--- src/rtl/multicycle_control.sv ---
`default_nettype none
// +--------------------------------------------------------------------------+
// | multicycle_control                                                       |
// | Instruction sequencer for the multicycle CPU: drives datapath enables    |
// | and mux selects from the current state and the IR opcode field.          |
// | Revision: 1.0                                                            |
// +--------------------------------------------------------------------------+
module multicycle_control (
  input  logic       CLK,
  input  logic       RST,
  input  logic [5:0] opcode,
  input  logic       zero,
  output logic       PCWre,
  output logic       IRWre,
  output logic [1:0] PCSrc,
  output logic       ALUSrcB,
  output logic [2:0] ALUOp,
  output logic       ExtSel,
  output logic       RegWre,
  output logic [1:0] RegDst,
  output logic       WrRegDSrc,
  output logic       DBDataSrc,
  output logic       DataMemRW,
  output logic [2:0] state
);

  typedef enum logic [2:0] {
    S_IF     = 3'b000,
    S_ID     = 3'b001,
    S_EXE_LS = 3'b010,
    S_MEM    = 3'b011,
    S_WB_LD  = 3'b100,
    S_EXE_BR = 3'b101,
    S_EXE_AL = 3'b110,
    S_WB_AL  = 3'b111
  } state_t;

  localparam logic [5:0] c_OP_ADD  = 6'b000000;
  localparam logic [5:0] c_OP_SUB  = 6'b000001;
  localparam logic [5:0] c_OP_ADDI = 6'b000010;
  localparam logic [5:0] c_OP_AND  = 6'b010001;
  localparam logic [5:0] c_OP_ORI  = 6'b010010;
  localparam logic [5:0] c_OP_SW   = 6'b110000;
  localparam logic [5:0] c_OP_LW   = 6'b110001;
  localparam logic [5:0] c_OP_BEQ  = 6'b110100;
  localparam logic [5:0] c_OP_J    = 6'b111000;
  localparam logic [5:0] c_OP_JR   = 6'b111001;
  localparam logic [5:0] c_OP_JAL  = 6'b111010;
  localparam logic [5:0] c_OP_HALT = 6'b111111;

  state_t r_state;

  logic w_add, w_sub, w_addi, w_and, w_ori, w_sw, w_lw, w_beq;
  logic w_j, w_jr, w_jal, w_halt, w_alu, w_nop;

  assign w_add  = (opcode == c_OP_ADD);
  assign w_sub  = (opcode == c_OP_SUB);
  assign w_addi = (opcode == c_OP_ADDI);
  assign w_and  = (opcode == c_OP_AND);
  assign w_ori  = (opcode == c_OP_ORI);
  assign w_sw   = (opcode == c_OP_SW);
  assign w_lw   = (opcode == c_OP_LW);
  assign w_beq  = (opcode == c_OP_BEQ);
  assign w_j    = (opcode == c_OP_J);
  assign w_jr   = (opcode == c_OP_JR);
  assign w_jal  = (opcode == c_OP_JAL);
  assign w_halt = (opcode == c_OP_HALT);
  assign w_alu  = w_add | w_sub | w_addi | w_and | w_ori;
  assign w_nop  = ~(w_alu | w_sw | w_lw | w_beq | w_j | w_jr | w_jal | w_halt);

  always_ff @(posedge CLK or negedge RST) begin
    if (!RST) begin
      r_state <= S_IF;
    end else begin
      case (r_state)
        S_IF: r_state <= S_ID;
        S_ID: begin
          if (w_alu)             r_state <= S_EXE_AL;
          else if (w_sw || w_lw) r_state <= S_EXE_LS;
          else if (w_beq)        r_state <= S_EXE_BR;
          else if (w_halt)       r_state <= S_ID;
          else                   r_state <= S_IF;
        end
        S_EXE_AL: r_state <= S_WB_AL;
        S_WB_AL:  r_state <= S_IF;
        S_EXE_LS: r_state <= S_MEM;
        // Anything but lw (including an illegal mid-instruction change) retires here
        S_MEM:    r_state <= w_lw ? S_WB_LD : S_IF;
        S_WB_LD:  r_state <= S_IF;
        S_EXE_BR: r_state <= S_IF;
        default:  r_state <= S_IF;
      endcase
    end
  end

  assign state = r_state;

  // Outputs are gated by RST so no write strobe survives an asserted reset
  always_comb begin
    PCWre     = 1'b0;
    IRWre     = 1'b0;
    PCSrc     = 2'b00;
    ALUSrcB   = 1'b0;
    ALUOp     = 3'b000;
    ExtSel    = 1'b0;
    RegWre    = 1'b0;
    RegDst    = 2'b00;
    WrRegDSrc = 1'b0;
    DBDataSrc = 1'b0;
    DataMemRW = 1'b0;
    if (RST) begin
      ALUSrcB   = w_addi | w_ori | w_lw | w_sw;
      ExtSel    = ~w_ori;
      WrRegDSrc = ~w_jal;
      if (w_addi || w_ori || w_lw)      RegDst = 2'b01;
      else if (w_add || w_sub || w_and) RegDst = 2'b10;
      if (w_sub || w_beq) ALUOp = 3'b001;
      else if (w_ori)     ALUOp = 3'b011;
      else if (w_and)     ALUOp = 3'b100;
      case (r_state)
        S_IF: IRWre = 1'b1;
        S_ID: begin
          PCWre  = w_j | w_jr | w_jal | w_nop;
          RegWre = w_jal;
          if (w_j || w_jal) PCSrc = 2'b11;
          else if (w_jr)    PCSrc = 2'b10;
        end
        S_MEM: begin
          PCWre     = ~w_lw;
          DataMemRW = w_sw;
          DBDataSrc = w_lw;
        end
        S_WB_LD: begin
          PCWre     = 1'b1;
          RegWre    = 1'b1;
          DBDataSrc = w_lw;
        end
        S_EXE_BR: begin
          PCWre = 1'b1;
          PCSrc = zero ? 2'b01 : 2'b00;
        end
        S_WB_AL: begin
          PCWre  = 1'b1;
          RegWre = 1'b1;
        end
        default: ;
      endcase
    end
  end

endmodule
`default_nettype wire

--- config.mk ---
export PLATFORM = asap7
export DESIGN_NAME = multicycle_control
export DESIGN_NICKNAME = d
export VERILOG_FILES = /design/src/rtl/multicycle_control.sv
export SDC_FILE = /design/constraint.sdc
export NUM_CORES = 1
export LEC_CHECK = 0
export BUFFER_PORTS_ARGS = -buffer_cell BUFx2_ASAP7_75t_R
export CAP_MARGIN = 40
export CORE_UTILIZATION = 48
export CORNER = TC
export CTS_BUF_LIST = BUFx8_ASAP7_75t_R BUFx16f_ASAP7_75t_R
export DETAILED_ROUTE_END_ITERATION = 16
export PLACE_DENSITY = 0.89
export RECOVER_POWER = 100
export SKIP_LAST_GASP = 1
export SYNTH_ARGS = -nofsm -noshare
export SYNTH_HDL_FRONTEND = slang
export SYNTH_SLANG_ARGS = --single-unit
--- constraint.sdc ---
# times in ps, capacitances in fF
create_clock -name CLK -period 260 [get_ports CLK]
set_input_delay 26 -clock CLK [delete_from_list [all_inputs] [get_ports CLK]]
set_output_delay 26 -clock CLK [all_outputs]
set_load 2 [all_outputs]
==> run metrics, run 1 <==
result of the run=complete, but fails checks; failing checks=setup timing; unique cell type count in the Yosys netlist=26; IO Pins=27; number of flip-flops under the largest register name=3; deepest level of the CTS H-tree=1; delay-heaviest family, CP=flip-flops; Area contributors post-synth=DFFASRHQNx1_ASAP7_75t_R, AND4x1_ASAP7_75t_R, OA21x2_ASAP7_75t_R; main flop type after synthesis=DFFASRHQNx1_ASAP7_75t_R; end point of the critical path=DBDataSrc; Avg Vias per Cell=6.345; length of the first detailed-routing pass in iterations=2; Post-Synthesis Cell Area=between 8 and 9 µm²; worst slack after detailed placement=22.66 ps; shortest period the worst path allows=265.7 ps; number of global-route vias before repair=between 800 and 900; Crit Path Class=reg2out; half-perimeter wire length of the detailed placement result=between 150 and 200 µm; count of vias placed by the detailed router=around 900; clock latency at the later pin of the worst-skew pair=a little over 40 ps; synthesized area per cell=~0.11 µm²; total count of hold-check failures in the final report=0; top fanout value on the critical path=3; CTS root buf=BUFx8_ASAP7_75t_R; count of standard-cell rows=15; largest incremental delay on the critical path=around 75 ps; critical path depth in cells=5; number of DRC markers in iteration 0=27; count of antenna-violating nets left after detailed routing=0; signed area change from the synthesized netlist to the final layout=41.53%; post-layout total power=161.8 µW; Cell Chain, Critical Path=BUFx3 -> AND2x4 -> AND2x4 -> OA211x2 -> BUFx3; share of the clock period used by the worst path=1.022; startpoint of the lowest-slack register-to-register path=state[0]; number of max-capacitance violations reported=0; Clock Sinks=3; TritonCTS clock tree=done; share of cells above drive strength 1=0.5357; fraction of synthesized cell area taken by the top area cell type=0.1349; slew at the pin closest to its max-slew limit=approximately 54 ps; biggest area consumer among synthesized cells=DFFASRHQNx1_ASAP7_75t_R; Crit path arrival time=approximately 240 ps; Yosys warning total=1; standard cell with the maximum stage delay on the critical path=DFFASRHQNx1_ASAP7_75t_R; CP Launch Type=flop; unrepaired setup endpoints after global routing=true; routed length per placed instance=around 1.5 µm; height of the die=about 6.2 µm; clock buffers created by TritonCTS=3; gpl congestion=0.4954; diodes inserted=0; PnR worst setup slack=-5.658 ps; CP Data Required Time=~230 ps; worst setup slack for register-to-register paths=between 50 and 60 ps; commonest cells in the synthesized netlist=AND4x1_ASAP7_75t_R, OA21x2_ASAP7_75t_R, AND3x1_ASAP7_75t_R; final wirelength=about 210 µm; Final Setup Violations=3; worst rel slew slack=0.8299; final routed DRC violation total=0; core area=between 15 and 20 µm²; worst ir drop on vdd=0.005239 V; sequential element share of the synthesized area=0.1349; path class of the lowest-slack min-delay path=in2async; floorplan die area=38.32 µm²; all-layer global routing usage=0.07331; Worst Setup End Kind=output pin; largest net degree at the start of global routing=16; wire length of the first global-routing pass=351 µm; final-stage net count=122; maximum clock frequency=~3800 MHz; most repeated cell in the gate-level netlist after synthesis=AND4x1_ASAP7_75t_R; buffer depth of the longest clock path=2; post-synthesis instance total=80; Crit path buffers/inverters=2; skew final=between 0.8 and 0.9 ps; R2R cell count=5; launch point of the critical path=state[0]; width of the chip=6.190 µm; Static Leak=roughly 0.012 µW; final count of pins violating max slew=0; starting density of the core=0.5004; Port Buffer Count=26; endpoint of the lowest-slack register-to-register path=state[2]; register clock-pin slew on the reported worst setup and hold paths=~9.1 ps; Async S/R FF share, synth=1.000; register bit count reported by yosys=3; power density relative to cell area=around 14000 nW/µm²; GRT Residual Overflow=0
-- stage by stage --
stage	std cells	setup TNS (ps)	hold WS (ps)	area, µm²	utilization
after global placement	133	0	31.63	10.56	0.6268
after global routing	142	-30.05	20.92	11.93	0.7082
after detailed placement	133	0	32.41	10.56	0.6268
after floorplan	82	0	4.837	8.515	-
final	142	-13.06	18.55	11.93	0.7082
after CTS	140	-11.82	19.84	11.71	0.6952
-- worst min-delay path by stage --
stage / start / end
2_1_floorplan: RST / state[0]
3_3_place_gp: RST / state[1]
5_1_grt: RST / state[1]
3_5_place_dp: RST / state[1]
4_1_cts: RST / state[1]
6_report: RST / state[1]
-- worst reg2reg max path, stage delays in order, from the launching register on --
cell	delay, ps
DFFASRHQNx1_ASAP7_75t_R	73
BUFx3_ASAP7_75t_R	32
BUFx3_ASAP7_75t_R	23
AND3x1_ASAP7_75t_R	25
AO21x1_ASAP7_75t_R	17
AO21x1_ASAP7_75t_R	16
-- routing by layer --
layer	vias up	wire length [µm]	track usage
M6	0	0	0
M7	-	0	0
M2	450	66	0.1528
M4	12	30	0.02342
M5	0	10	0.03721
M1	347	-	-
M3	92	106	0.1454
-- final cells by class --
type                    instances  area (µm²)
inverters                      10      0.5395
clock buffers                   3      0.5249
tie cells                       3      0.1312
clock inverters                 1     0.04374
multi-input cells              59       6.065
fillers                       109       4.913
flip-flops and latches          3       1.137
repair buffers                 33       2.610
well taps                      30      0.8748
-- timing repair --
action / in CTS / in global routing
setup buffers: 2 / 2
pin swaps: 1 / 2
gates resized for setup: 7 / 2
endpoints found under the setup margin: 3 / 5
hold buffers: 1 / 0
hold endpoints to repair: 3 / 0
-- cell usage in the layout (no fill, tap or decap), types with 3 or more instances in the layout --
cell,Yosys,layout
OA21x2_ASAP7_75t_R,8,8
AND4x1_ASAP7_75t_R,9,10
BUFx3_ASAP7_75t_R,1,9
NAND2x1_ASAP7_75t_R,3,3
AND2x2_ASAP7_75t_R,6,4
DFFASRHQNx1_ASAP7_75t_R,3,3
NOR2x1_ASAP7_75t_R,4,3
BUFx8_ASAP7_75t_R,0,3
INVx1_ASAP7_75t_R,6,8
AO21x1_ASAP7_75t_R,6,6
AND3x1_ASAP7_75t_R,7,6
TIEHIx1_ASAP7_75t_R,1,3
BUFx2_ASAP7_75t_R,0,23
-- power by group --
part           internal [µW]  leakage, µW  switching [µW]  total [µW]
logic                   46.3       0.0105            45.0        91.3
clock network           39.4     0.000742            9.22        48.6
registers               16.5     0.000472            5.34        21.9
-- kinds of logic (layout without fill, tap and decap cells) --
logic type,after synthesis,in the layout,share of synthesized area
AO/OA/AOI/OAI,22,22,0.2699
other,1,3,0.005190
buffers and inverters,17,47,0.1730
AND/OR/NAND/NOR,37,37,0.4170
flip-flops,3,3,0.1349
Power figures use the tool's default switching activity.
==> run 2, diff against run 1 <==
--- a/config.mk
+++ b/config.mk
@@ -11,7 +11,8 @@
 export CORNER = TC
 export CTS_BUF_LIST = BUFx8_ASAP7_75t_R BUFx16f_ASAP7_75t_R
 export DETAILED_ROUTE_END_ITERATION = 16
-export PLACE_DENSITY = 0.89
+export GPL_TIMING_DRIVEN = 0
+export PLACE_DENSITY = 0.76
 export RECOVER_POWER = 100
 export SKIP_LAST_GASP = 1
 export SYNTH_ARGS = -nofsm -noshare
==> run 2 against run 1 <==
  * The flow still finishes with violations (setup timing)
  * Setup slack gained 4.3 ps
  * Count of clock-buffer cells in the layout is the same
  * Hold slack gained 1.2 ps
  * Sequential cell count is the same
  * Critical path type unchanged
  * Critical endpoint unchanged
==> run metrics, run 2 (same netlist as run 1, synthesis figures left out) <==
total count of hold-check failures in the final report=0; most common cell after layout, fill and taps aside=BUFx2_ASAP7_75t_R; R2R cell count=6; diodes inserted=0; gpl congestion=approximately 0.48; height of the die=6.190 µm; shortest period the worst path allows=261.4 ps; clock latency at the later pin of the worst-skew pair=40 ps; Port Buffer Count=24; Detail Route M4 WL=between 20 and 30 µm; worst setup slack for register-to-register paths=approximately 57 ps; clock buffers created by TritonCTS=3; count of vias placed by the detailed router=approximately 900; largest net degree at the start of global routing=11; path class of the lowest-slack min-delay path=in2async; Crit path arrival time=roughly 240 ps; worst ir drop on vdd=approximately 0.0070 V; TritonCTS clock tree=done; final hold slack=between 15 and 20 ps; post-route standard cell area excluding fillers=between 10 and 15 µm²; maximum clock frequency=roughly 3800 MHz; final-stage net count=roughly 130; share of the clock period used by the worst path=1.005; Avg Vias per Cell=6.221; Final Setup Violations=3; share of cells above drive strength 1=0.5565; register clock-pin slew on the reported worst setup and hold paths=approximately 8.7 ps; failing checks=setup timing; Filler Cells Inserted=94; signed area change from the synthesized netlist to the final layout=49.66%; starting density of the core=0.5004; half-perimeter wire length of the detailed placement result=approximately 170 µm; highest-count cells in the layout ignoring fill and taps=BUFx2_ASAP7_75t_R, AND4x1_ASAP7_75t_R, OA21x2_ASAP7_75t_R; total routed wire length on the M2 layer=approximately 70 µm; final routed DRC violation total=0; startpoint of the lowest-slack register-to-register path=state[0]; worst rel slew slack=0.8660; count of antenna-violating nets left after detailed routing=0; number of max-capacitance violations reported=0; PnR worst setup slack=-1.401 ps; end point of the critical path=DBDataSrc; power density relative to cell area=roughly 14000 nW/µm²; final cell count without fillers=145; post-layout total power=175.8 µW; GRT Residual Overflow=0; wire length of the first global-routing pass=about 360 µm; slew at the pin closest to its max-slew limit=approximately 43 ps; Clock Sinks=3; unrepaired setup endpoints after global routing=true; multi-input gate area in the final layout=just under 6 µm²; Crit Path Class=reg2out; length of the first detailed-routing pass in iterations=3; CTS root buf=BUFx8_ASAP7_75t_R; buffer depth of the longest clock path=2; count of standard-cell rows=15; result of the run=complete, but fails checks; number of flip-flops under the largest register name=3; deepest level of the CTS H-tree=1; number of global-route vias before repair=860; core area=between 15 and 20 µm²; final wirelength=between 200 and 250 µm; combined flip-flop and latch cell area=around 1.1 µm²; all-layer global routing usage=0.07575; launch point of the critical path=state[0]; post-placement cell count=136; Routed M3 length=between 100 and 150 µm; skew final=0.5439 ps; number of DRC markers in iteration 0=18; width of the chip=slightly above 6 µm; endpoint of the lowest-slack register-to-register path=state[2]; IO Pins=27; Placed Instance Area=11.14 µm²; Worst Setup End Kind=output pin; floorplan die area=around 38 µm²; final count of pins violating max slew=0; routed length per placed instance=about 1.5 µm; CP Data Required Time=around 230 ps; CP Launch Type=flop; top fanout value on the critical path=3; Static Leak=0.01267 µW
## run 2: cell types whose count changed in the layout (fill, tap and decap cells not counted), sizes merged
cell / before / now
BUF: 36 / 39
## run 2: worst min path at each step
stage | slack [ps] | depth (start not counted) | start | endpoint
floorplan | 5 | 0 | RST | state[0]
global placement | 25 | 1 | RST | state[1]
detailed placement | 25 | 1 | RST | state[1]
CTS | 20 | 3 | RST | state[1]
global route | 23 | 3 | RST | state[1]
finish | 20 | 3 | RST | state[1]
## run 2: through the flow
| step | setup WS [ps] | setup TNS, ps | utilization |
|---|---|---|---|
| 4_1_cts | -0.4322 | -0.9653 | 0.7429 |
| 5_1_grt | -4.991 | -13.33 | 0.7489 |
| 3_5_place_dp | 23.03 | 0 | 0.6615 |
| 2_1_floorplan | 51.63 | 0 | - |
| 6_report | -1.401 | -2.337 | 0.7489 |
| 3_3_place_gp | 28.45 | 0 | 0.6615 |
## run 2: final cells by class
cell class / instances / share of cell area
Multi-Input combinational cell: 59 / 0.4717
Timing Repair Buffer: 29 / 0.1977
Sequential cell: 3 / 0.09017
Buffer: 7 / 0.07168
Tap cell: 30 / 0.06936
Inverter: 10 / 0.04393
Clock buffer: 3 / 0.04162
Tie cell: 3 / 0.01040
Clock inverter: 1 / 0.003468
## run 2: what timing repair did
action | in CTS | in global routing
hold buffers | 2 | 0
setup buffers | 3 | 0
endpoints found under the setup margin | 3 | 4
gates resized for setup | 7 | 3
hold endpoints to repair | 3 | 0
pin swaps | 2 | 1
## run 2: power by group
group	total [µW]	internal (µW)	leakage, µW	switching (µW)
sequential	18.6	16.5	0.000472	2.07
clock	47.5	39.4	0.000742	8.13
combinational	110	58.8	0.0115	50.9
total	176	115	0.0127	61.1
## run 2: routing by layer
metal / vias up / GRT usage / share of wire
M4: 14 / 0.04098 / 0.13
M1: 353 / - / -
M3: 60 / 0.1517 / 0.50
M7: - / 0 / 0
M6: 0 / 0 / 0
M5: 0 / 0.02881 / 0.054
M2: 475 / 0.1495 / 0.31
## run 2: critical path: stages, from the launching register on
cell	delay (ps)
DFFASRHQNx1_ASAP7_75t_R	60
BUFx6f_ASAP7_75t_R	26
BUFx12f_ASAP7_75t_R	18
AND2x2_ASAP7_75t_R	20
AND2x2_ASAP7_75t_R	19
OA211x2_ASAP7_75t_R	32
BUFx6f_ASAP7_75t_R	19
==> run 3, diff against run 2 <==
--- a/config.mk
+++ b/config.mk
@@ -6,13 +6,12 @@
 export NUM_CORES = 1
 export LEC_CHECK = 0
 export BUFFER_PORTS_ARGS = -buffer_cell BUFx2_ASAP7_75t_R
-export CAP_MARGIN = 40
-export CORE_UTILIZATION = 48
+export CORE_UTILIZATION = 50
 export CORNER = TC
-export CTS_BUF_LIST = BUFx8_ASAP7_75t_R BUFx16f_ASAP7_75t_R
+export CTS_BUF_LIST = BUFx4_ASAP7_75t_R BUFx8_ASAP7_75t_R
 export DETAILED_ROUTE_END_ITERATION = 16
 export GPL_TIMING_DRIVEN = 0
-export PLACE_DENSITY = 0.76
+export PLACE_DENSITY = 0.79
 export RECOVER_POWER = 100
 export SKIP_LAST_GASP = 1
 export SYNTH_ARGS = -nofsm -noshare
==> run 3 against run 2 <==
  * The run still ends with setup timing unresolved
  * Sequential share of layout area increased by 0.26 points
  * Count of clock-buffer cells in the layout increased by 1
  * Critical endpoint is now RegWre
  * Register-to-register slack improved by 5 ps
  * First-iteration DRC count decreased by 72%
  * Global-route usage decreased by 0.56 points
  * Setup slack got worse by 0.22 ps
  * Die area decreased by 2.7%
  * Utilization increased by 5.2 points
  * Clock power decreased by 27%
  * Critical path type unchanged
  * Wire length decreased by 10%
  * Highest routed layer unchanged
  * Hold slack got worse by 4.8 ps
==> run metrics, run 3 (same netlist as run 1, synthesis figures left out) <==
Port Buffer Count=24; worst ir drop on vdd=about 0.0062 V; deepest level of the CTS H-tree=1; half-perimeter wire length of the detailed placement result=around 150 µm; number of DRC markers in iteration 0=5; width of the chip=approximately 6 µm; Final Setup Violations=3; slew at the pin closest to its max-slew limit=between 40 and 50 ps; starting density of the core=0.5505; GRT Residual Overflow=0; power density relative to cell area=roughly 13000 nW/µm²; final wirelength=about 200 µm; Routed M3 length=between 100 and 150 µm; post-route standard cell area excluding fillers=between 10 and 15 µm²; height of the die=between 6 and 7 µm; core area=~15 µm²; post-layout total power=between 150 and 200 µW; all-layer global routing usage=0.07014; worst rel slew slack=0.8708; share of cells above drive strength 1=0.5614; number of global-route vias before repair=824; most common cell after layout, fill and taps aside=BUFx2_ASAP7_75t_R; clock buffers created by TritonCTS=3; count of standard-cell rows=14; final-stage net count=124; Avg Vias per Cell=6.310; CP Data Required Time=around 230 ps; final count of pins violating max slew=0; Crit Path Class=reg2out; IO Pins=27; CTS root buf=BUFx4_ASAP7_75t_R; wire length of the first global-routing pass=338 µm; total count of hold-check failures in the final report=0; signed area change from the synthesized netlist to the final layout=45.51%; failing checks=setup timing; count of vias placed by the detailed router=896; largest net degree at the start of global routing=11; clock latency at the later pin of the worst-skew pair=44 ps; diodes inserted=0; skew final=roughly 0.94 ps; result of the run=complete, but fails checks; total routed wire length on the M2 layer=63 µm; Crit path arrival time=236 ps; Clock Sinks=3; share of the clock period used by the worst path=1.006; gpl congestion=around 0.48; routed length per placed instance=1.415 µm; PnR worst setup slack=-1.625 ps; shortest period the worst path allows=approximately 260 ps; path class of the lowest-slack min-delay path=in2async; unrepaired setup endpoints after global routing=true; Worst Setup End Kind=output pin; CP Launch Type=flop; R2R cell count=6; Detail Route M4 WL=about 23 µm; floorplan die area=around 37 µm²; top fanout value on the critical path=5; register clock-pin slew on the reported worst setup and hold paths=~11 ps; TritonCTS clock tree=done; final routed DRC violation total=0; maximum clock frequency=between 3000 and 4000 MHz; number of max-capacitance violations reported=0; buffer depth of the longest clock path=2; Static Leak=about 0.012 µW; count of antenna-violating nets left after detailed routing=0; number of flip-flops under the largest register name=3; length of the first detailed-routing pass in iterations=2; highest-count cells in the layout ignoring fill and taps=BUFx2_ASAP7_75t_R, AND4x1_ASAP7_75t_R, OA21x2_ASAP7_75t_R; Placed Instance Area=roughly 11 µm²
[run 3: cell count changes in the layout (fill, tap and decap cells not counted), sizes merged]
cell,before,now
INV,11,10
[run 3: routing by layer]
metal  global-route usage  vias to the layer above  part of all wire
M1                      -                      351                 -
M2                 0.1462                      463              0.31
M3                 0.1385                       66              0.50
M4                0.02361                       16              0.11
M5                0.03398                        0             0.060
M6                      0                        0                 0
M7                      0                        -                 0
[run 3: layout make-up]
type                            count  area (µm²)
Buffer                              7      0.8602
Clock buffer                        4      0.4082
Fill cell                          76       3.047
Inverter                           10      0.5540
Multi-Input combinational cell     59       6.065
Sequential cell                     3       1.137
Tap cell                           28      0.8165
Tie cell                            3      0.1312
Timing Repair Buffer               28       2.289
[run 3: worst paths after layout]
| path | from | slack (ps) | endpoint |
|---|---|---|---|
| worst max-delay path | state[0] | -2 | RegWre |
| worst min-delay path | RST | 15 | state[0] |
| worst max register to register | state[0] | 62 | state[2] |
| worst min register to register | state[2] | 90 | state[0] |
| max in group asynchronous | RST | 228 | state[1] |
| min in group CLK | opcode[3] | 38 | state[2] |
[run 3: power by group]
part	switching, µW	internal (µW)	leakage, µW
Clock	7.65	27.2	0.000477
Combinational	50.3	53.2	0.0113
Sequential	1.75	16.5	0.000472
[run 3: critical path, cell delays in order (launching register included)]
cell,delay [ps]
DFFASRHQNx1_ASAP7_75t_R,58
BUFx6f_ASAP7_75t_R,24
INVx6_ASAP7_75t_R,8
AND3x4_ASAP7_75t_R,30
AND4x1_ASAP7_75t_R,29
OA21x2_ASAP7_75t_R,24
BUFx6f_ASAP7_75t_R,16
[run 3: timing repair]
item                                    CTS  global route
setup buffers                             2             0
hold buffers                              2             0
endpoints found under the setup margin    3             4
cloned                                    0             0
gates resized for setup                  10             3
pin swaps                                 3             1
hold endpoints to repair                  3             0
[run 3: stage by stage]
stage	setup TNS [ps]	worst slack, ps	instances	utilization	hold WS, ps
after floorplan	0	51.63	82	-	4.837
after global placement	0	28.72	134	0.7238	24.81
after detailed placement	0	27.14	134	0.7238	24.67
after CTS	-1.113	-0.7337	142	0.7971	15.69
after global routing	-30.59	-9.414	142	0.8010	16.26
final	-3.057	-1.625	142	0.8010	14.96
